$ cat config.mk
export PLATFORM = asap7
export DESIGN_NAME = cmos_capture_rgb565
export DESIGN_NICKNAME = d
export VERILOG_FILES = /design/src/rtl/cmos_cap_pkg.sv /design/src/rtl/cmos_byte_pack.sv /design/src/rtl/cmos_capture_rgb565.sv
export SDC_FILE = /design/constraint.sdc
export NUM_CORES = 1
export LEC_CHECK = 0
export CAP_MARGIN = 10
export CELL_PAD_IN_SITES_DETAIL_PLACEMENT = 0
export CELL_PAD_IN_SITES_GLOBAL_PLACEMENT = 1
export CORE_AREA = 1 1 15.4 15.6
export CORNER = BC
export CTS_CLUSTER_SIZE = 8
export DETAILED_ROUTE_END_ITERATION = 16
export DIE_AREA = 0 0 16.4 16.6
export DONT_BUFFER_PORTS = 1
export PLACE_DENSITY_LB_ADDON = 0.1
export REMOVE_ABC_BUFFERS = 1
export SLEW_MARGIN = 20
export SYNTH_ARGS = -nofsm -noshare
export SYNTH_HDL_FRONTEND = slang
export SYNTH_HIERARCHICAL = 1
export SYNTH_MINIMUM_KEEP_SIZE = 0
export SYNTH_SLANG_ARGS = --single-unit
$ cat constraint.sdc
# times in ps, capacitances in fF
create_clock -name clk -period 500 [get_ports clk]
set_input_delay 0 -clock clk [delete_from_list [all_inputs] [get_ports clk]]
set_output_delay 0 -clock clk [all_outputs]
set_load 2 [all_outputs]
$ cat src/rtl/cmos_cap_pkg.sv
// cmos_cap_pkg: shared state encoding and widths for the DVP RGB565 capture front-end
package cmos_cap_pkg;
  typedef enum logic {S_SKIP, S_RUN} state_t;
  localparam int PIX_W = 16;
  localparam int BYTE_W = 8;
endpackage

$ cat src/rtl/cmos_byte_pack.sv
// cmos_byte_pack: pairs DVP bytes into RGB565 words and flags a line that ends on an odd byte
module cmos_byte_pack
  import cmos_cap_pkg::*;
(
  input  logic              clk,
  input  logic              rst,
  input  logic              en,
  input  logic              clr,
  input  logic              line_end,
  input  logic [BYTE_W-1:0] data,
  output logic              fire,
  output logic              pix_valid,
  output logic [PIX_W-1:0]  pix_data,
  output logic              byte_err
);
  logic              phase;
  logic [BYTE_W-1:0] hi;
  assign fire = en & phase;
  always_ff @(posedge clk or posedge rst)
    if (rst) begin
      phase     <= 1'b0;
      hi        <= '0;
      pix_valid <= 1'b0;
      pix_data  <= '0;
      byte_err  <= 1'b0;
    end else begin
      pix_valid <= fire;
      byte_err  <= line_end & phase;
      if (fire) pix_data <= {hi, data};
      if (en & ~phase) hi <= data;
      phase <= (clr | line_end) ? 1'b0 : en ? ~phase : phase;
    end
endmodule

$ cat src/rtl/cmos_capture_rgb565.sv
// cmos_capture_rgb565: OV5640 DVP capture with frame skipping, pixel coordinates and frame size measurement
module cmos_capture_rgb565
  import cmos_cap_pkg::*;
#(
  parameter int SKIP_FRAMES = 10,
  parameter int HW = 16
) (
  input  logic              clk,
  input  logic              rst,
  input  logic              cam_vsync,
  input  logic              cam_href,
  input  logic [BYTE_W-1:0] cam_data,
  output logic              pix_valid,
  output logic [PIX_W-1:0]  pix_data,
  output logic [HW-1:0]     pix_x,
  output logic [HW-1:0]     pix_y,
  output logic              frame_start,
  output logic              frame_done,
  output logic [HW-1:0]     meas_h,
  output logic [HW-1:0]     meas_v,
  output logic              cap_ready,
  output logic              byte_err
);
  localparam int SW = $clog2(SKIP_FRAMES + 1) + 1;
  localparam logic [SW-1:0] SKIP_N = SW'(SKIP_FRAMES);
  localparam logic [HW-1:0] CMAX = '1;
  state_t            state;
  logic              vs_r, vs_d, hr_r, hr_d;
  logic [BYTE_W-1:0] d_r;
  logic [SW-1:0]     skip_cnt;
  logic [HW-1:0]     x, y, line_w, x_nx, y_nx;
  logic              first_pix, has_pix, fire;
  logic              vs_rise, hr_fall, run, en, line_end;
  assign vs_rise  = vs_r & ~vs_d;
  assign hr_fall  = hr_d & ~hr_r;
  assign run      = state == S_RUN;
  // a vsync rise overrides any href activity in the same cycle
  assign en       = run & hr_r & ~vs_rise;
  assign line_end = run & hr_fall & ~vs_rise;
  assign x_nx     = (x == CMAX) ? x : x + 1'b1;
  assign y_nx     = (y == CMAX) ? y : y + 1'b1;
  cmos_byte_pack u_pack (
    .clk      (clk),
    .rst      (rst),
    .en       (en),
    .clr      (vs_rise),
    .line_end (line_end),
    .data     (d_r),
    .fire     (fire),
    .pix_valid(pix_valid),
    .pix_data (pix_data),
    .byte_err (byte_err)
  );
  always_ff @(posedge clk or posedge rst)
    if (rst) begin
      state       <= S_SKIP;
      {vs_r, vs_d, hr_r, hr_d} <= '0;
      d_r         <= '0;
      skip_cnt    <= '0;
      {x, y, line_w, pix_x, pix_y, meas_h, meas_v} <= '0;
      {first_pix, has_pix, frame_start, frame_done, cap_ready} <= '0;
    end else begin
      vs_r        <= cam_vsync;
      vs_d        <= vs_r;
      hr_r        <= cam_href;
      hr_d        <= hr_r;
      d_r         <= cam_data;
      frame_done  <= 1'b0;
      frame_start <= 1'b0;
      if (!run) begin
        if (vs_rise && skip_cnt == SKIP_N) begin
          state     <= S_RUN;
          cap_ready <= 1'b1;
          first_pix <= 1'b1;
        end else if (vs_rise) skip_cnt <= skip_cnt + 1'b1;
      end else if (vs_rise) begin
        if (has_pix) begin
          frame_done <= 1'b1;
          meas_h     <= line_w;
          meas_v     <= y;
        end
        x         <= '0;
        y         <= '0;
        first_pix <= 1'b1;
        has_pix   <= 1'b0;
      end else if (line_end) begin
        x <= '0;
        if (x != '0) begin
          y      <= y_nx;
          line_w <= x;
        end
      end else if (fire) begin
        pix_x       <= x;
        pix_y       <= y;
        x           <= x_nx;
        frame_start <= first_pix;
        first_pix   <= 1'b0;
        has_pix     <= 1'b1;
      end
    end
endmodule
==> flow_metrics.env, run 1 <==
export IMPL_seqPwrFrac=0.423
export IMPL_synth_area_leaders="DFFASRHQNx1 55%, OA21x2 9.0%, INVx1 5.2%, NAND2x1 4.9%, OR3x1 4.8%"
export IMPL_cts_max_level=4
export IMPL_final_cells=1082
export IMPL_crit_family="simple AND/OR/NAND/NOR gates"
export IMPL_top_usage_layer="M2"
export IMPL_grt_pass1_vias=6826
export IMPL_worstSetupPathType="reg -> reg"
export IMPL_core_area_um2=206
export IMPL_multi_input_area_um2=40.2
export IMPL_p_leak_nw=60.3
export IMPL_yosysSeqAreaShare=0.551
export IMPL_routedWlPerCell_um=2.00
export IMPL_slew_headroom=0.359
export IMPL_yosys_area_top_type_share=0.551
export IMPL_clock_skew_ps=3.72
export IMPL_whs_ps=7.24
export IMPL_final_setup_viol_count=0
export IMPL_cts_tree="built"
export IMPL_peakVddDrop_uv=3620
export IMPL_grt_max_degree=78
export IMPL_path_cells="AO21x1 > NOR2x1 > NAND2x2 > INVx8 > NAND2x1 > BUFx3 > NOR2x1 > BUFx3 > OA211x2 > AO21x1"
export IMPL_gp_congestion=0.555
export IMPL_power_switching_mw=0.499
export IMPL_max_cap_violations=0
export IMPL_die_h_um=16.6
export IMPL_power_internal_mw=0.957
export IMPL_drt_first_iter_violations=204
export IMPL_dieArea_um2=272
export IMPL_cp_slowest_cell="DFFASRHQNx1"
export IMPL_avgSynthCellArea_um2=0.150
export IMPL_grt_usage=0.0975
export IMPL_die_w_um=16.4
export IMPL_ioPinCount=97
export IMPL_cts_sinks=162
export IMPL_period_share=0.798
export IMPL_yosys_cell_types_count=38
export IMPL_viasPerCell=7.02
export IMPL_grt_overflow_total=0
export IMPL_yosys_warnings=33
export IMPL_hold_class="in -> async"
export IMPL_ys_ff_latch=162
export IMPL_rsz0062_at_grt="no"
export IMPL_std_cell_rows=53
export IMPL_drc_errors=0
export IMPL_power_clock_fraction=0.302
export IMPL_most_common_layout_cells="162 x DFFASRHQNx1, 162 x TIEHIx1, 132 x INVx1, 98 x OA21x2, 77 x BUFx2"
export IMPL_crit_path_start_kind="flop"
export IMPL_final_setup_worst_slack_ps=101
export IMPL_hpwl_um=1410
export IMPL_ff_latch_area_um2=61.4
export IMPL_start_util=0.542
export IMPL_dr_total_vias=7591
export IMPL_preCtsSetupSlack_ps=106
export IMPL_switching_share=0.343
export IMPL_final_core_util=0.630
export IMPL_syn_area_um2=111
export IMPL_synthCells=744
export IMPL_drive_gt1_frac=0.265
export IMPL_antenna_cells=0
export IMPL_clock_latency_ps=62
export IMPL_first_pass_iters=4
export IMPL_synthToLayoutAreaGrowth_pct=16.2
export IMPL_clkTransAtPathRegs_ps=13
export IMPL_status="complete, no violations"
export IMPL_tns_ps=0
export IMPL_power_frac_comb=0.275
export IMPL_worst_pin_slew_ps=205
export IMPL_use_m4=0.0299
export IMPL_hold_violations=0
export IMPL_arrival_ps=456
export IMPL_dp_cells=974
export IMPL_clock_fmax_ghz=2.51
export IMPL_required_ps=557
export IMPL_port_buffers=0
export IMPL_cellPowerDensity_nw_per_um2=11200
export IMPL_drv_slew=0
export IMPL_ant_nets=0
export IMPL_end_kind="flop"
export IMPL_gr_usage_m3=0.191
export IMPL_cp_max_fo=56
export IMPL_grt_util_m2=0.236
export IMPL_cpPeakStageDelay_ps=72
export IMPL_path_buf_inv=3
export IMPL_fillCellCount=1064
export IMPL_grt_pass1_wl_um=3470
export IMPL_drt_wl_total_um=2160
export IMPL_cts_root_buffer="BUFx4"
export IMPL_cts_path_max_buffers=2
export IMPL_synth_area_leader_cell="DFFASRHQNx1"
export IMPL_nets=975
export IMPL_final_period_minus_worst_setup_slack_ps=399
export IMPL_cts_buffers_inserted=17
[state kept, by name, summed over array words and instances (netlist names), 5 cells and up]
register and cells:
skip_cnt 5, x 16, d_r 8, u_pack/pix_data 16, u_pack/hi 8, pix_y 16, y 16, pix_x 16
line_w 16, meas_h 16, meas_v 16
[path summary, 6_finish.rpt]
path | start | endpoint | slack, ps | cells after the start
max reg2reg | run | x[1] | 101 | 10
max | run | x[1] | 101 | 10
min reg2reg | cap_ready | cap_ready | 39 | 1
min | rst | d_r[1] | 7 | 7
min in group clk | cam_data[7] | d_r[7] | 8 | 7
max in group asynchronous | rst | y[3] | 417 | 7
[synth_stat cells, drive strengths merged]
library cell,instances
OR4,23
NAND2,63
AND4,9
AND5,5
AOI211,1
TIEHI,2
OR2,6
AO211,1
NOR2,20
AO21,16
AND3,12
INV,137
OAI22,1
AO221,3
OR3,64
NOR3,3
OR5,4
AOI21,16
BUF,40
AO22,1
OAI21,7
AND2,20
AO32,13
AOI22,6
DFFASRHQN,162
OA211,7
OA21,98
AO33,1
XNOR2,3
[cells by family (layout without fill, tap and decap cells)]
| kind of cell | Yosys count | count (layout) | share of synthesized area |
|---|---|---|---|
| simple gates | 229 | 229 | 0.190 |
| compound gates | 171 | 171 | 0.167 |
| buf+inv | 177 | 249 | 0.0868 |
| flops | 162 | 162 | 0.551 |
| xor+xnor | 3 | 3 | 0.00432 |
| other cells | 2 | 162 | 0.000785 |
[worst min-delay path, delay by kind of cell]
kind / cells / cell delay [ps]
buffers and inverters: 7 / 91
[cell type report]
| cell class | count | area share |
|---|---|---|
| multi-input combinational | 403 | 0.311 |
| inverter | 137 | 0.0484 |
| clock inverter | 9 | 0.00811 |
| tie | 162 | 0.0548 |
| tap | 106 | 0.0239 |
| clock buffer | 23 | 0.0330 |
| timing repair buffer | 80 | 0.0463 |
| sequential | 162 | 0.475 |
[metrics by stage]
stage	instance area (um2)	power [mW]
final	129	1.46
after global routing	129	1.50
after CTS	129	1.46
after detailed placement	118	1.01
after global placement	118	1.01
after floorplan	115	0.964
[what timing repair did]
action | in CTS | in global routing
hold buffers | 75 | 1
setup buffers | 0 | 0
endpoints found under the hold margin | 114 | 4
[power groups by stage]
stage	registers (mW)	logic [mW]	clock network, mW
after CTS	0.616	0.403	0.444
after detailed placement	0.625	0.388	0
after global placement	0.623	0.384	0
after floorplan	0.615	0.349	0
after global routing	0.621	0.421	0.459
final	0.616	0.400	0.440
[per-layer routing]
layer / wire length, um / vias to the layer above
M1: - / 2733
M2: 809 / 4275
M3: 1070 / 514
M4: 229 / 69
M5: 55 / 0
M6: 0 / 0
M7: 0 / -
Note: power is estimated with default switching activity, not from simulation.
==> inputs of run 2 (changes only) <==
--- a/config.mk
+++ b/config.mk
@@ -8,11 +8,11 @@
 export CAP_MARGIN = 10
 export CELL_PAD_IN_SITES_DETAIL_PLACEMENT = 0
 export CELL_PAD_IN_SITES_GLOBAL_PLACEMENT = 1
-export CORE_AREA = 1 1 15.4 15.6
+export CORE_AREA = 1 1 16.7 16.9
 export CORNER = BC
 export CTS_CLUSTER_SIZE = 8
 export DETAILED_ROUTE_END_ITERATION = 16
-export DIE_AREA = 0 0 16.4 16.6
+export DIE_AREA = 0 0 17.7 17.9
 export DONT_BUFFER_PORTS = 1
 export PLACE_DENSITY_LB_ADDON = 0.1
 export REMOVE_ABC_BUFFERS = 1
==> constraint.sdc (replaced) <==
# times in ps, capacitances in fF
create_clock -name clk -period 365 [get_ports clk]
set_input_delay 0 -clock clk [delete_from_list [all_inputs] [get_ports clk]]
set_output_delay 0 -clock clk [all_outputs]
set_load 2 [all_outputs]
==> run 2 against run 1 <==
Compared with the run above: cell count rose by 1.7%; fmax rose by 19%; total power up 37%; critical path depth did not move; routed wire length grew 4.7%; non-clock buffer count rose by 9; register-to-register slack got worse by 72 ps; sequential share of layout area fell by 0.39 points; hold slack worse by 7.1 ps; sequential cell count stayed put; combinational power rose by 40%.
==> flow_metrics.env, run 2 (synthesis gave the netlist of run 1 again) <==
export IMPL_cp_max_fo=27
export IMPL_drc_errors=0
export IMPL_first_pass_iters=4
export IMPL_grt_overflow_total=0
export IMPL_final_setup_worst_slack_ps=29.0
export IMPL_worstSetupPathType="reg -> reg"
export IMPL_cts_sinks=162
export IMPL_drv_slew=0
export IMPL_antenna_cells=0
export IMPL_grt_pass1_wl_um=3600
export IMPL_most_common_layout_cells="162 x DFFASRHQNx1, 162 x TIEHIx1, 132 x INVx1, 98 x OA21x2, 76 x BUFx2"
export IMPL_drive_gt1_frac=0.271
export IMPL_max_cap_violations=0
export IMPL_drt_first_iter_violations=123
export IMPL_grt_usage=0.0871
export IMPL_clock_fmax_ghz=2.98
export IMPL_route_m4_wl_um=212
export IMPL_final_period_minus_worst_setup_slack_ps=336
export IMPL_hold_violations=0
export IMPL_grt_pass1_vias=6838
export IMPL_port_buffers=0
export IMPL_drt_wl_total_um=2270
export IMPL_period_share=0.920
export IMPL_m2Wirelength_um=904
export IMPL_whs_ps=0.105
export IMPL_cts_tree="built"
export IMPL_status="complete, no violations"
export IMPL_viasPerCell=6.96
export IMPL_cts_root_buffer="BUFx4"
export IMPL_end_kind="flop"
export IMPL_cts_path_max_buffers=2
export IMPL_worst_pin_slew_ps=158
export IMPL_peakVddDrop_uv=5530
export IMPL_dieArea_um2=317
export IMPL_clock_latency_ps=63
export IMPL_m3WireLength_um=1090
export IMPL_cts_max_level=4
export IMPL_fillCellCount=1277
export IMPL_nets=984
export IMPL_gp_congestion=0.562
export IMPL_ff2ff_path_depth=10
export IMPL_core_area_um2=245
export IMPL_ant_nets=0
export IMPL_grt_max_degree=75
export IMPL_power_mw=1.99
export IMPL_hold_class="in -> async"
export IMPL_slew_headroom=0.507
export IMPL_required_ps=411
export IMPL_hpwl_um=1510
export IMPL_dr_total_vias=7655
export IMPL_p_leak_nw=61.3
export IMPL_final_setup_viol_count=0
export IMPL_routedWlPerCell_um=2.06
export IMPL_die_h_um=17.9
export IMPL_synthToLayoutAreaGrowth_pct=17.1
export IMPL_arrival_ps=382
export IMPL_cts_buffers_inserted=17
export IMPL_clock_skew_ps=4.68
export IMPL_preCtsSetupSlack_ps=19.0
export IMPL_ioPinCount=97
export IMPL_die_w_um=17.7
export IMPL_rsz0062_at_grt="no"
export IMPL_std_cell_rows=58
export IMPL_crit_path_start_kind="flop"
export IMPL_cellPowerDensity_nw_per_um2=15200
export IMPL_clkTransAtPathRegs_ps=14
export IMPL_start_util=0.454
run 2: worst paths after layout:
kind                              from           to  slack, ps
min in group clk           cam_data[3]       d_r[3]          9
setup / recovery                  vs_r         x[9]         29
hold reg to reg              first_pix  frame_start         38
max in group asynchronous          rst         y[5]        310
setup reg to reg                  vs_r         x[9]         29
hold / removal                     rst    line_w[1]        0.1
run 2: worst max-delay path: stages, from the launching register on:
cell	delay, ps
DFFASRHQNx1	51
INVx3	14
AO21x1	28
NOR2x1	40
NAND2x2	31
INVx8	11
NAND2x1	14
BUFx3	35
AO21x1	43
AND2x2	24
AO221x1	21
run 2: final cells by class:
type                            count  area, um2  area share
Sequential cell                   162       61.4       0.471
Multi-Input combinational cell    403       40.2       0.308
Tie cell                          162       7.09      0.0543
Timing Repair Buffer               89       6.95      0.0533
Inverter                          137       6.27      0.0480
Clock buffer                       21       4.02      0.0308
Tap cell                          116       3.38      0.0259
Clock inverter                     10       1.12     0.00860
run 2: stage by stage:
stage	area (um2)	util	setup TNS [ps]	std cells
detailed placement	120	0.488	0	992
floorplan	115	-	-2769	864
CTS	130	0.532	0	1099
global placement	120	0.488	0	992
finish	130	0.532	0	1100
global route	130	0.532	0	1100
run 2: power breakdown:
part           total (mW)  internal, mW  switching, mW
clock network       0.593         0.322          0.271
logic               0.559         0.240          0.319
registers           0.835         0.736         0.0992
total                1.99          1.30          0.689
run 2: metal layers:
metal	GRT usage	up-vias	part of all wire
M7	0	-	0
M6	0	0	0
M5	0.0191	0	0.025
M4	0.0293	60	0.094
M3	0.169	446	0.48
M2	0.212	4399	0.40
M1	-	2750	-
run 2: timing repair:
action                                  4_1_cts  5_1_grt
endpoints found under the hold margin       111        0
hold buffers                                 76        0
endpoints found under the setup margin        0        1
setup buffers                                 0        1
==> inputs of run 3 (changes only) <==
==> constraint.sdc (replaced) <==
# times in ps, capacitances in fF
create_clock -name clk -period 365 [get_ports clk]
set_input_delay 18.25 -clock clk [delete_from_list [all_inputs] [get_ports clk]]
set_output_delay 18.25 -clock clk [all_outputs]
set_load 2 [all_outputs]
==> run 3 against run 2 <==
Compared with the run above: sequential power hardly changed; critical path depth stayed put; cell count is 0.64% lower; clock skew is 0.59 ps lower; die area stayed put; first-iteration DRC count is 36% higher.
==> flow_metrics.env, run 3 (synthesis gave the netlist of run 1 again) <==
export IMPL_max_cap_violations=0
export IMPL_crit_path_start_kind="flop"
export IMPL_cts_buffers_inserted=17
export IMPL_whs_ps=3.36
export IMPL_p_leak_nw=61.6
export IMPL_viasPerCell=6.74
export IMPL_final_setup_worst_slack_ps=17.5
export IMPL_hold_violations=0
export IMPL_clock_skew_ps=4.10
export IMPL_slew_headroom=0.635
export IMPL_cts_path_max_buffers=2
export IMPL_drt_wl_total_um=2250
export IMPL_ioPinCount=97
export IMPL_gp_congestion=0.561
export IMPL_period_share=0.952
export IMPL_grt_pass1_wl_um=3600
export IMPL_grt_usage=0.0868
export IMPL_clkTransAtPathRegs_ps=14
export IMPL_final_cells=1093
export IMPL_clock_latency_ps=63
export IMPL_cts_root_buffer="BUFx4"
export IMPL_status="complete, no violations"
export IMPL_tns_ps=0
export IMPL_ant_nets=0
export IMPL_port_buffers=0
export IMPL_grt_overflow_total=0
export IMPL_antenna_cells=0
export IMPL_cp_max_fo=27
export IMPL_arrival_ps=394
export IMPL_synthToLayoutAreaGrowth_pct=17.8
export IMPL_hpwl_um=1540
export IMPL_cts_max_level=4
export IMPL_cts_tree="built"
export IMPL_required_ps=412
export IMPL_drv_slew=0
export IMPL_core_area_um2=245
export IMPL_final_setup_viol_count=0
export IMPL_drt_first_iter_violations=167
export IMPL_worstSetupPathType="reg -> reg"
export IMPL_clock_fmax_ghz=2.88
export IMPL_std_cell_rows=58
export IMPL_end_kind="flop"
export IMPL_final_period_minus_worst_setup_slack_ps=348
export IMPL_dieArea_um2=317
export IMPL_dr_total_vias=7368
export IMPL_routedWlPerCell_um=2.06
export IMPL_die_h_um=17.9
export IMPL_drc_errors=0
export IMPL_first_pass_iters=4
export IMPL_peakVddDrop_uv=4910
export IMPL_die_w_um=17.7
export IMPL_most_common_layout_cells="162 x DFFASRHQNx1, 162 x TIEHIx1, 132 x INVx1, 98 x OA21x2, 65 x BUFx2"
export IMPL_dp_cells=992
export IMPL_drive_gt1_frac=0.266
export IMPL_preCtsSetupSlack_ps=16.6
export IMPL_worst_pin_slew_ps=117
export IMPL_cellPowerDensity_nw_per_um2=15200
export IMPL_start_util=0.454
export IMPL_final_core_util=0.535
export IMPL_grt_max_degree=82
export IMPL_cts_sinks=162
export IMPL_hold_class="in -> reg"
export IMPL_nets=976
export IMPL_rsz0062_at_grt="no"
export IMPL_grt_pass1_vias=6799
## run 3: cell type report
type	count	area, um2
Tie cell	162	7.09
Inverter	137	6.27
Sequential cell	162	61.4
Multi-Input combinational cell	403	40.2
Fill cell	1314	114
Timing Repair Buffer	81	6.74
Clock inverter	13	2.43
Tap cell	116	3.38
Clock buffer	19	3.67
## run 3: metal layers
layer,routed length (um),up-vias,track usage
M1,-,2735,-
M2,884,4153,0.206
M3,1090,418,0.171
M4,222,62,0.0336
M5,52,0,0.0167
M6,0,0,0
M7,0,-,0
## run 3: what timing repair did
| action | 4_1_cts | 5_1_grt |
|---|---|---|
| hold buffers | 63 | 1 |
| setup buffers | 0 | 3 |
| resized for setup | 0 | 0 |
| endpoints found under the setup margin | 0 | 6 |
| endpoints found under the hold margin | 116 | 1 |
## run 3: through the flow
stage | area (um2) | power (mW)
3_3_place_gp | 120 | 1.39
6_report | 131 | 2.00
2_1_floorplan | 115 | 1.32
5_1_grt | 131 | 2.07
3_5_place_dp | 120 | 1.39
4_1_cts | 130 | 2.01
## run 3: power by group
part	internal [mW]	total, mW	switching [mW]
registers	0.735	0.834	0.0985
logic	0.242	0.561	0.320
clock network	0.310	0.603	0.294
total	1.29	2.00	0.712
## run 3: final timing paths
check	startpoint	end	slack, ps	cells after the start
min in group asynchronous	rst	line_w[11]	6	5
worst max-delay path	vs_r	x[9]	17	10
worst max register to register	vs_r	x[9]	17	10
worst min-delay path	cam_data[7]	d_r[7]	3	5
worst min register to register	cap_ready	cap_ready	38	1
max in group asynchronous	rst	line_w[9]	265	7
## run 3: worst max-delay path: stages (launching register included)
cell and delay, ps:
DFFASRHQNx1 51, INVx3 15, AO21x1 29, NOR2x1 41
NAND2x2 36, INVx8 13, NAND2x1 14, BUFx3 33
AO21x1 42, AND2x2 25, AO221x1 22
